`src/rtl/quadrature_pkg.sv`:
```
// quadrature_pkg: shared step encoding, counter widths and the {B,A} transition decoder
// for the quadrature decoder array.
package quadrature_pkg;

   localparam int ERROR_COUNT_WIDTH = 8;

   typedef enum logic [1:0] {
      STEP_NONE,
      STEP_INC,
      STEP_DEC,
      STEP_ERR
   } step_t;

   // Forward Gray order is 00 -> 01 -> 11 -> 10 -> 00; a two-bit change is illegal.
   function automatic step_t decodeTransition(input logic [1:0] prevBA, input logic [1:0] currBA);
      step_t result;
      result = STEP_NONE;
      case ({prevBA, currBA})
         4'b00_01, 4'b01_11, 4'b11_10, 4'b10_00: result = STEP_INC;
         4'b01_00, 4'b11_01, 4'b10_11, 4'b00_10: result = STEP_DEC;
         4'b00_11, 4'b11_00, 4'b01_10, 4'b10_01: result = STEP_ERR;
         default:                                result = STEP_NONE;
      endcase
      return result;
   endfunction

endpackage

```
`src/rtl/quadrature_channel.sv`:
```
// quadrature_channel: one encoder channel -- synchronizer, majority filter, decoder,
// delta/error accumulators, position counter and index capture (QUADRATURE_INDEX_EN).
module quadrature_channel
   import quadrature_pkg::*;
#(
   parameter int DATA_WIDTH   = 16,
   parameter int FILTER_DEPTH = 3
) (
   input  logic                         i_clk,
   input  logic                         i_rstN,
   input  logic                         i_latch,
   input  logic                         i_encA,
   input  logic                         i_encB,
   input  logic                         i_encZ,
   output logic                         o_stepInc,
   output logic                         o_stepDec,
   output logic [DATA_WIDTH-1:0]        o_delta,
   output logic [ERROR_COUNT_WIDTH-1:0] o_errorCount,
   output logic [DATA_WIDTH-1:0]        o_position,
   output logic [DATA_WIDTH-1:0]        o_indexPosition,
   output logic                         o_indexFlag
);

`ifdef QUADRATURE_INDEX_EN
   localparam int NUM_LINES = 3;
`else
   localparam int NUM_LINES = 2;
`endif
   localparam int HIST_DEPTH    = FILTER_DEPTH - 1;
   localparam int WARMUP_CYCLES = 2 + FILTER_DEPTH;
   localparam int WARM_W        = $clog2(WARMUP_CYCLES + 1);

   localparam logic [WARM_W-1:0]            WARM_LAST = WARM_W'(WARMUP_CYCLES);
   localparam logic [WARM_W-1:0]            WARM_ONE  = WARM_W'(1);
   localparam logic [DATA_WIDTH-1:0]        ONE       = DATA_WIDTH'(1);
   localparam logic [DATA_WIDTH-1:0]        MINUS_ONE = '1;
   localparam logic [DATA_WIDTH-1:0]        SAT_MAX   = {1'b0, {(DATA_WIDTH-1){1'b1}}};
   localparam logic [DATA_WIDTH-1:0]        SAT_MIN   = {1'b1, {(DATA_WIDTH-1){1'b0}}};
   localparam logic [ERROR_COUNT_WIDTH-1:0] ERR_ONE   = ERROR_COUNT_WIDTH'(1);
   localparam logic [ERROR_COUNT_WIDTH-1:0] ERR_MAX   = '1;

   logic [NUM_LINES-1:0]                 w_raw;
   logic [NUM_LINES-1:0]                 r_sync1;
   logic [NUM_LINES-1:0]                 r_sync2;
   logic [NUM_LINES-1:0][HIST_DEPTH-1:0] r_hist;
   logic [NUM_LINES-1:0]                 w_filt;

   logic [WARM_W-1:0]            r_warmCount;
   logic                         w_warmDone;
   logic [1:0]                   r_prevBA;
   logic [1:0]                   w_currBA;
   step_t                        w_step;
   logic                         r_stepInc;
   logic                         r_stepDec;
   logic                         w_isInc;
   logic                         w_isDec;
   logic                         w_isErr;
   logic [DATA_WIDTH-1:0]        r_acc;
   logic [DATA_WIDTH-1:0]        w_accNext;
   logic [DATA_WIDTH-1:0]        r_delta;
   logic [DATA_WIDTH-1:0]        r_position;
   logic [DATA_WIDTH-1:0]        w_posNext;
   logic [ERROR_COUNT_WIDTH-1:0] r_errAcc;
   logic [ERROR_COUNT_WIDTH-1:0] w_errNext;
   logic [ERROR_COUNT_WIDTH-1:0] r_errCount;

   function automatic int countOnes(input logic [FILTER_DEPTH-1:0] window);
      int ones;
      ones = 0;
      for (int k = 0; k < FILTER_DEPTH; k++) ones += int'(window[k]);
      return ones;
   endfunction

`ifdef QUADRATURE_INDEX_EN
   assign w_raw = {i_encZ, i_encB, i_encA};
`else
   assign w_raw = {i_encB, i_encA};
`endif

   always_ff @(posedge i_clk or negedge i_rstN) begin
      if (!i_rstN) begin
         r_sync1 <= '0;
         r_sync2 <= '0;
         r_hist  <= '0;
      end else begin
         r_sync1 <= w_raw;
         r_sync2 <= r_sync1;
         for (int l = 0; l < NUM_LINES; l++)
            r_hist[l] <= {r_hist[l][HIST_DEPTH-2:0], r_sync2[l]};
      end
   end

   // The newest synchronized sample is part of the window, so the majority settles
   // FILTER_DEPTH/2 cycles after it first appears.
   always_comb begin
      w_filt = '0;
      for (int l = 0; l < NUM_LINES; l++)
         w_filt[l] = countOnes({r_hist[l], r_sync2[l]}) > FILTER_DEPTH / 2;
   end

   assign w_currBA   = w_filt[1:0];
   assign w_warmDone = (r_warmCount == WARM_LAST);
   assign w_step     = w_warmDone ? decodeTransition(r_prevBA, w_currBA) : STEP_NONE;

   always_ff @(posedge i_clk or negedge i_rstN) begin
      if (!i_rstN) begin
         r_warmCount <= '0;
         r_prevBA    <= '0;
         r_stepInc   <= 1'b0;
         r_stepDec   <= 1'b0;
      end else begin
         if (!w_warmDone) r_warmCount <= r_warmCount + WARM_ONE;
         r_prevBA  <= w_currBA;
         r_stepInc <= (w_step == STEP_INC) || (w_step == STEP_ERR);
         r_stepDec <= (w_step == STEP_DEC) || (w_step == STEP_ERR);
      end
   end

   assign w_isErr = r_stepInc & r_stepDec;
   assign w_isInc = r_stepInc & ~r_stepDec;
   assign w_isDec = r_stepDec & ~r_stepInc;

   // Counters consume the registered pulses; illegal transitions only touch the error count.
   always_comb begin
      w_accNext = r_acc;
      w_posNext = r_position;
      w_errNext = r_errAcc;
      if (w_isInc) begin
         w_posNext = r_position + ONE;
         if (r_acc != SAT_MAX) w_accNext = r_acc + ONE;
      end else if (w_isDec) begin
         w_posNext = r_position - ONE;
         if (r_acc != SAT_MIN) w_accNext = r_acc - ONE;
      end
      if (w_isErr && (r_errAcc != ERR_MAX)) w_errNext = r_errAcc + ERR_ONE;
   end

   always_ff @(posedge i_clk or negedge i_rstN) begin
      if (!i_rstN) begin
         r_position <= '0;
         r_acc      <= '0;
         r_delta    <= '0;
         r_errAcc   <= '0;
         r_errCount <= '0;
      end else begin
         r_position <= w_posNext;
         if (i_latch) begin
            r_delta    <= r_acc;
            r_errCount <= r_errAcc;
            r_acc      <= w_isInc ? ONE : (w_isDec ? MINUS_ONE : '0);
            r_errAcc   <= w_isErr ? ERR_ONE : '0;
         end else begin
            r_acc    <= w_accNext;
            r_errAcc <= w_errNext;
         end
      end
   end

`ifdef QUADRATURE_INDEX_EN
   logic                  r_prevZ;
   logic                  w_zRise;
   logic                  r_indexFlag;
   logic [DATA_WIDTH-1:0] r_indexPosition;

   assign w_zRise = w_warmDone & w_filt[2] & ~r_prevZ;

   // A Z edge wins over a same-cycle latch so the flag is never lost.
   always_ff @(posedge i_clk or negedge i_rstN) begin
      if (!i_rstN) begin
         r_prevZ         <= 1'b0;
         r_indexFlag     <= 1'b0;
         r_indexPosition <= '0;
      end else begin
         r_prevZ <= w_filt[2];
         if (w_zRise) begin
            r_indexPosition <= w_posNext;
            r_indexFlag     <= 1'b1;
         end else if (i_latch) begin
            r_indexFlag <= 1'b0;
         end
      end
   end

   assign o_indexPosition = r_indexPosition;
   assign o_indexFlag     = r_indexFlag;
`else
   logic w_unusedZ;
   assign w_unusedZ       = i_encZ;
   assign o_indexPosition = '0;
   assign o_indexFlag     = 1'b0;
`endif

   assign o_stepInc    = r_stepInc;
   assign o_stepDec    = r_stepDec;
   assign o_delta      = r_delta;
   assign o_errorCount = r_errCount;
   assign o_position   = r_position;

endmodule

```
`src/rtl/quadrature_decoder_array.sv`:
```
// quadrature_decoder_array: CHANNELS independent quadrature decoders sharing one latch strobe.
// Index capture is built only when QUADRATURE_INDEX_EN is defined.
module quadrature_decoder_array
   import quadrature_pkg::*;
#(
   parameter int                  CHANNELS     = 4,
   parameter int                  DATA_WIDTH   = 16,
   parameter int                  FILTER_DEPTH = 3,
   parameter logic [CHANNELS-1:0] INVERSE_MASK = '0
) (
   input  logic                                  clk,
   input  logic                                  reset_n,
   input  logic                                  latch,
   input  logic [CHANNELS-1:0]                   enc_a,
   input  logic [CHANNELS-1:0]                   enc_b,
   input  logic [CHANNELS-1:0]                   enc_z,
   output logic [CHANNELS-1:0]                   step_inc,
   output logic [CHANNELS-1:0]                   step_dec,
   output logic [CHANNELS*DATA_WIDTH-1:0]        delta,
   output logic [CHANNELS*ERROR_COUNT_WIDTH-1:0] error_count,
   output logic                                  latch_valid,
   output logic [CHANNELS*DATA_WIDTH-1:0]        position,
   output logic [CHANNELS*DATA_WIDTH-1:0]        index_position,
   output logic [CHANNELS-1:0]                   index_flag
);

   logic r_latchValid;

   always_ff @(posedge clk or negedge reset_n) begin
      if (!reset_n) r_latchValid <= 1'b0;
      else          r_latchValid <= latch;
   end

   assign latch_valid = r_latchValid;

   for (genvar c = 0; c < CHANNELS; c++) begin : g_channel
      logic w_chanA;
      logic w_chanB;

      // Swapping A and B reverses the counting direction of a miswired encoder.
      assign w_chanA = INVERSE_MASK[c] ? enc_b[c] : enc_a[c];
      assign w_chanB = INVERSE_MASK[c] ? enc_a[c] : enc_b[c];

      quadrature_channel #(
         .DATA_WIDTH   (DATA_WIDTH),
         .FILTER_DEPTH (FILTER_DEPTH)
      ) u_channel (
         .i_clk           (clk),
         .i_rstN          (reset_n),
         .i_latch         (latch),
         .i_encA          (w_chanA),
         .i_encB          (w_chanB),
         .i_encZ          (enc_z[c]),
         .o_stepInc       (step_inc[c]),
         .o_stepDec       (step_dec[c]),
         .o_delta         (delta[c*DATA_WIDTH +: DATA_WIDTH]),
         .o_errorCount    (error_count[c*ERROR_COUNT_WIDTH +: ERROR_COUNT_WIDTH]),
         .o_position      (position[c*DATA_WIDTH +: DATA_WIDTH]),
         .o_indexPosition (index_position[c*DATA_WIDTH +: DATA_WIDTH]),
         .o_indexFlag     (index_flag[c])
      );
   end

endmodule

```
`config.mk`:
```
export PLATFORM = ihp-sg13g2
export DESIGN_NAME = quadrature_decoder_array
export DESIGN_NICKNAME = d
export VERILOG_FILES = /design/src/rtl/quadrature_pkg.sv /design/src/rtl/quadrature_channel.sv /design/src/rtl/quadrature_decoder_array.sv
export SDC_FILE = /design/constraint.sdc
export NUM_CORES = 1
export LEC_CHECK = 0
export ABC_AREA = 1
export BUFFER_PORTS_ARGS = -buffer_cell sg13g2_buf_2
export CAP_MARGIN = 20
export CELL_PAD_IN_SITES_DETAIL_PLACEMENT = 0
export CELL_PAD_IN_SITES_GLOBAL_PLACEMENT = 1
export CORE_MARGIN = 18
export CORE_UTILIZATION = 40
export CTS_CLUSTER_SIZE = 5
export DETAILED_ROUTE_END_ITERATION = 10
export PLACE_DENSITY_LB_ADDON = 0.1
export SYNTH_ARGS = -nofsm -noshare
export SYNTH_HDL_FRONTEND = slang
export SYNTH_SLANG_ARGS = --single-unit
```
`constraint.sdc`:
```
create_clock -name clk -period 2.45 [get_ports clk]
set_clock_uncertainty 0.1 [all_clocks]
set_input_delay 0.49 -clock clk [delete_from_list [all_inputs] [get_ports clk]]
set_output_delay 0.49 -clock clk [all_outputs]
set_load 0.1 [all_outputs]
```
==> results of run 1 <==
metal layers:
layer,track usage [%],vias up
Metal1,-,7806
Metal2,20.6,6785
Metal3,14.0,215
Metal4,0.107,0
Metal5,0,-
kinds of logic (layout without fill, tap and decap cells):
logic type	after synthesis	after routing
AO/OA/AOI/OAI	495	495
XOR/XNOR	112	112
buffers and inverters	490	743
flip-flops	317	317
multiplexers	11	11
other	1	68
AND/OR/NAND/NOR	718	718
state kept, by name, summed over array words and instances (netlist names):
signal and cells:
g_channel.u_channel.o_delta 64, g_channel.u_channel.o_errorCount 32, g_channel.u_channel.o_position 64, g_channel.u_channel.o_stepDec 4
g_channel.u_channel.o_stepInc 4, g_channel.u_channel.r_acc 64, g_channel.u_channel.r_errAcc 32, g_channel.u_channel.r_hist 16
g_channel.u_channel.r_prevBA 8, g_channel.u_channel.r_sync1 8, g_channel.u_channel.r_sync2 8, g_channel.u_channel.r_warmCount 12
latch_valid 1
critical path, stage by stage, from the launching register on:
cell and delay [ns]:
dfrbpq_1 0.20, inv_1 0.05, nand2_1 0.05, buf_2 0.17, buf_2 0.18, buf_1 0.22, buf_1 0.14, xnor2_1 0.11
inv_1 0.08, nor3_1 0.24, a21oi_1 0.12, nor2b_1 0.13, o21ai_1 0.09, a21o_1 0.12, a22oi_1 0.06
report_power, final:
group / total, mW / switching [mW] / internal, mW
clock network: 6.75 / 1.93 / 4.82
registers: 9.72 / 0.788 / 8.93
logic: 9.23 / 6.90 / 2.34
how the worst max path moves through the flow:
stage,cells after the start,to,startpoint,slack (ns)
finish,14,g_channel[1].u_channel.r_acc[15],g_channel[1].u_channel.o_stepDec,0.25
CTS,11,g_channel[2].u_channel.r_acc[12],g_channel[2].u_channel.o_stepDec,0.21
global placement,17,g_channel[2].u_channel.r_acc[15],g_channel[2].u_channel.o_stepDec,0.24
detailed placement,17,g_channel[2].u_channel.r_acc[15],g_channel[2].u_channel.o_stepDec,0.22
floorplan,22,g_channel[1].u_channel.o_position[15],g_channel[1].u_channel.o_position[1],0.22
global route,16,g_channel[3].u_channel.r_acc[15],g_channel[3].u_channel.o_stepDec,0.04
metrics by stage:
step / power [mW] / area (sq um) / hold slack (ns)
global placement: 19.0 / 33200 / 0.0869
floorplan: 17.0 / 31700 / 0.0836
CTS: 25.8 / 36900 / 0.0891
detailed placement: 19.0 / 33200 / 0.0848
finish: 25.7 / 37000 / 0.0904
global route: 27.0 / 37000 / 0.0954
final cells by class:
| class | count | area (sq um) | share of cell area [%] |
|---|---|---|---|
| Inverter | 288 | 1580 | 4.28 |
| Clock buffer | 82 | 3700 | 10.0 |
| Multi-Input combinational cell | 1336 | 12600 | 34.0 |
| Tie cell | 68 | 494 | 1.34 |
| Timing Repair Buffer | 373 | 3080 | 8.34 |
| Sequential cell | 317 | 15500 | 42.0 |
placed cells by master (no fill, tap or decap), drive strengths merged, types with 68 or more instances in the layout:
master | synthesis | final
dfrbpq | 317 | 317
buf | 202 | 455
inv | 288 | 288
xnor2 | 107 | 107
nand2 | 200 | 200
a22oi | 68 | 68
nand3 | 101 | 101
tielo | 1 | 68
nor2 | 255 | 255
a21oi | 211 | 211
o21ai | 190 | 190
what timing repair did:
item                                    CTS  global route
hold buffers                              0             0
setup buffers                             0             5
resized for setup                         0             1
endpoints found under the hold margin     0             0
endpoints found under the setup margin    0             2
==> results.md, run 1 <==
* Placed cell count at 2377
* Metal3 routed WL at 29900 um
* Simple-gate share of the synthesized area at 19.3%
* Synthesis Warnings at 1
* Post-Route Setup TNS at 0 ns
* Synth area leader: dfrbpq_1
* Cell depth of the worst flop-to-flop path at 14
* Main combinational cell family by area after synthesis: simple AND/OR/NAND/NOR gates
* Crit Reg-Reg Endpoint: g_channel[1].u_channel.r_acc[15]
* CTS tree: done
* Synth top area cells: dfrbpq_1, a21oi_1, nor2_1
* Area growth, synth to finish at 18.3%
* Setup WS pre-CTS at 0.224 ns
* Metal4 Routed Length at 1400 um
* Vias in the first global route at 15200
* Synth top area share at 49.7%
* Number of max-cap violations at 0
* ANT cells at 0
* Mux contribution to synthesized area at 0.639%
* Post-synthesis compound-gate area fraction at 15.1%
* Fraction of layout cells with a size suffix above 1 at 13.4%
* Gr usage total at 8.52%
* Fill count at 4554
* Worst r2r src: g_channel[1].u_channel.o_stepDec
* PortBufs at 179
* CP Capture Type: register
* Cells on Worst Hold Path at 0
* Drt pass-1 iters at 4
* Initial Util at 40.6%
* Failing checks: fanout limit
* Crit-path max FO at 8
* CP Data Arrival Time at 2.28 ns
* GPL Wtd Cong at 0.577
* Die width at 315 um
* Top_reg_cell synth: dfrbpq_1
* Total number of vias at 14800
* Rows at 73
* Min Tclk post-route at 2.20 ns
* Status: finished, violations left
* Max-fanout violation count at 1
* Synth unique cells at 32
* Die Ht at 315 um
* Skew-Pair Late Insertion Delay at 0.32 ns
* Routed Metal2 length at 33800 um
* PD cells at 695 nW/um^2
* Initial antenna violation count at 0
* Iter 0 DRT Violations at 669
* Yosys reg bits at 317
* Post-Layout Cell Count at 2464
* Nets at 2480
* Hold path startpoint: g_channel[1].u_channel.r_sync1[1]
* RSZ-0062 raised after global routing: no
* Worst-path clk slew at 0.02 ns
* WHS Endpoint: g_channel[1].u_channel.r_sync2[1]
* Worst EP required at 2.53 ns
* Hpwl dp at 50100 um
* Root buffer cell: buf_16
* HP Class: reg2reg
* Final Hold Viols at 0
* WL/cell at 26.4 um
* Post-synthesis xor/xnor area fraction at 5.20%
* Max_slew headroom at 83.2%
* Final Worst Setup Slack at 0.254 ns
* Congestion Overflow GR at 0
* Period Utilization, post-route at 89.7%
* DRC errors left at 0
* Tapcells at 0
* Core footprint at 77000 sq um
* Highest metal used: Metal4
* Number of primary I/O pins at 252
* CTS Sinks at 317
* Antenna Nets Post-Route at 0
* Worst VDD drop at 10.9 mV
* DR vias/cell at 6.01
* Critical path type: reg2reg
* Largest net degree at the start of global routing at 17
* CP Launch Type: register
* Slew Viols, Final at 0
* Synthesized area at 31200 sq um
* Die Area at 99500 sq um
* Syn Inst Count at 2144
* Max Buffers Root-to-Sink at 3
* Final Core Density at 48.0%
* R2R setup slack at 0.25 ns
* Final setup fails at 0
* Avg Cell Area, Syn at 14.6 sq um
* Count leader, synth: dfrbpq_1
* H-tree Lvls at 4
* CTS Buf Count at 81
* Top cells by count, synth: dfrbpq_1, inv_1, nor2_1, a21oi_1, o21ai_1
* Sequential share of the synthesized area at 49.7%
* First-pass GRT wire length at 102000 um
* WL final at 65100 um
* Fmax at 0.455 GHz
* Worst Tran Pin Value at 0.422 ns
* Static Leakage at 2720 nW
Note: power is estimated with default switching activity, not from simulation.
==> inputs of run 2 (changes only) <==
--- a/config.mk
+++ b/config.mk
@@ -15,6 +15,7 @@
 export CTS_CLUSTER_SIZE = 5
 export DETAILED_ROUTE_END_ITERATION = 10
 export PLACE_DENSITY_LB_ADDON = 0.1
+export RECOVER_POWER = 50
 export SYNTH_ARGS = -nofsm -noshare
 export SYNTH_HDL_FRONTEND = slang
 export SYNTH_SLANG_ARGS = --single-unit
==> results.md, run 2 (synthesized netlist as in run 1, its figures left out) <==
* Slew Viols, Final at 0
* Routed Metal2 length at 33800 um
* P_sw at 9.62 mW
* Static Leakage at 2720 nW
* Pint at 16.1 mW
* Total number of vias at 14800
* Area growth, synth to finish at 18.2%
* H-tree Lvls at 4
* WL/cell at 26.4 um
* Status: finished, violations left
* Commonest non-fill, non-tap cell in the layout: dfrbpq_1
* Final Worst Setup Slack at 0.267 ns
* Highest metal used: Metal4
* Nets at 2480
* Max Buffers Root-to-Sink at 3
* Crit path depth at 14
* Cell depth of the worst flop-to-flop path at 14
* Vias in the first global route at 15200
* Worst r2r src: g_channel[1].u_channel.o_stepDec
* Delay-heaviest family, CP: buffers and inverters
* Crit-path cells: inv_1 -> nand2_1 -> buf_2 -> buf_2 -> buf_1 -> buf_1 -> xnor2_1 -> inv_1 -> nor3_1 -> a21oi_1 -> nor2b_1 -> o21ai_1 -> a21o_1 -> a22oi_1
* Crit. Startpoint: g_channel[1].u_channel.o_stepDec
* Hpwl dp at 50100 um
* CTS Buf Count at 81
* Crit-path max FO at 8
* CP Capture Type: register
* Skew-Pair Late Insertion Delay at 0.32 ns
* Final setup fails at 0
* Metal4 Routed Length at 1370 um
* CTS tree: done
* Congestion Overflow GR at 0
* Number of primary I/O pins at 252
* Largest net degree at the start of global routing at 17
* Root buffer cell: buf_16
* Fill count at 4561
* Critical Path Max Stage Delay at 0.23 ns
* Tapcells at 0
* Min Tclk post-route at 2.18 ns
* ANT cells at 0
* Critical path type: reg2reg
* Final Hold Viols at 0
* Max-fanout violation count at 1
* PortBufs at 179
* First-pass GRT wire length at 102000 um
* Failing checks: fanout limit
* Combinational share of power at 35.9%
* Crit Reg-Reg Endpoint: g_channel[1].u_channel.r_acc[15]
* Post-Route Setup TNS at 0 ns
* Worst setup path endpoint: g_channel[1].u_channel.r_acc[15]
* CP Data Arrival Time at 2.26 ns
* Reg power frac at 37.8%
* CTS Sinks at 317
* PD cells at 696 nW/um^2
* Core footprint at 77000 sq um
* Die Ht at 315 um
* Initial Util at 40.6%
* Post-CTS Hold Buffers at 0
* Clock network power share at 26.3%
* Worst VDD drop at 10.9 mV
* GPL Wtd Cong at 0.577
* HP Class: reg2reg
* CP Launch Type: register
* Setup WS pre-CTS at 0.224 ns
* Slowest-stage cell, CP: nor3_1
* Period Utilization, post-route at 89.1%
* WP buf/inv at 6
* Max_slew headroom at 83.7%
* Final Core Density at 48.0%
* Die width at 315 um
* WL final at 65000 um
* R2R setup slack at 0.27 ns
* Fmax at 0.458 GHz
* Cells on Worst Hold Path at 0
* DR vias/cell at 6.01
* Number of max-cap violations at 0
* Antenna Nets Post-Route at 0
* Rows at 73
* Fraction of layout cells with a size suffix above 1 at 12.8%
* Iter 0 DRT Violations at 644
* Initial antenna violation count at 0
* Metal3 routed WL at 29800 um
* Drt pass-1 iters at 4
* Most frequent cells in the layout: dfrbpq_1, inv_1, nor2_1
* Gr usage total at 8.52%
* Worst-path clk slew at 0.02 ns
* Worst Tran Pin Value at 0.408 ns
* Die Area at 99500 sq um
* DRC errors left at 0
* RSZ-0062 raised after global routing: no
* Sw frac at 37.4%
* Worst EP required at 2.53 ns
[run 2: how the worst min path moves through the flow]
stage / from / to
2_1_floorplan: g_channel[0].u_channel.r_sync1[0] / g_channel[0].u_channel.r_sync2[0]
3_3_place_gp: g_channel[1].u_channel.r_sync1[0] / g_channel[1].u_channel.r_sync2[0]
3_5_place_dp: g_channel[1].u_channel.r_sync1[1] / g_channel[1].u_channel.r_sync2[1]
4_1_cts: g_channel[1].u_channel.r_sync1[0] / g_channel[1].u_channel.r_sync2[0]
5_1_grt: g_channel[1].u_channel.r_sync1[0] / g_channel[1].u_channel.r_sync2[0]
6_report: g_channel[1].u_channel.r_sync1[1] / g_channel[1].u_channel.r_sync2[1]
[run 2: per-stage QoR]
stage          hold slack (ns)  power [mW]  cells  cell area (sq um)
2_1_floorplan           0.0836        17.0   2211              31700
3_3_place_gp            0.0869        19.0   2377              33200
3_5_place_dp            0.0848        19.0   2377              33200
4_1_cts                 0.0891        25.8   2459              36900
5_1_grt                 0.0954        27.0   2464              36900
6_report                0.0904        25.7   2464              36900
[run 2: per-layer routing]
| layer | GRT usage (%) | vias to the layer above |
|---|---|---|
| Metal3 | 14.0 | 233 |
| Metal1 | - | 7811 |
| Metal4 | 0.107 | 0 |
| Metal5 | 0 | - |
| Metal2 | 20.6 | 6774 |
[run 2: power by group through the flow]
stage	logic (mW)	registers [mW]	clock network (mW)
2_1_floorplan	4.56	12.5	0
3_3_place_gp	9.17	9.79	0
3_5_place_dp	9.22	9.78	0
4_1_cts	9.25	9.75	6.84
5_1_grt	9.99	9.89	7.08
6_report	9.23	9.72	6.75
[run 2: what timing repair did]
action / 4_1_cts / 5_1_grt
endpoints found under the hold margin: 0 / 0
endpoints found under the setup margin: 0 / 2
gates resized for setup: 0 / 1
setup buffers: 0 / 5
[run 2: cell type report]
class / instances / area (sq um) / area share, %
multi-input combinational: 1336 / 12600 / 34.1
clock buffer: 82 / 3700 / 10.0
tie: 68 / 494 / 1.34
sequential: 317 / 15500 / 42.1
timing repair buffer: 373 / 3040 / 8.25
inverter: 288 / 1580 / 4.28
[run 2: worst reg2reg max path, delay by kind of cell, from the launching register on]
family,cells,stage delay (ns)
xor gates and xnor gates,1,0.11
AOI/OAI and AO/OA,4,0.39
buffers and inverters,6,0.84
DFF,1,0.20
and+or+nand+nor,3,0.41
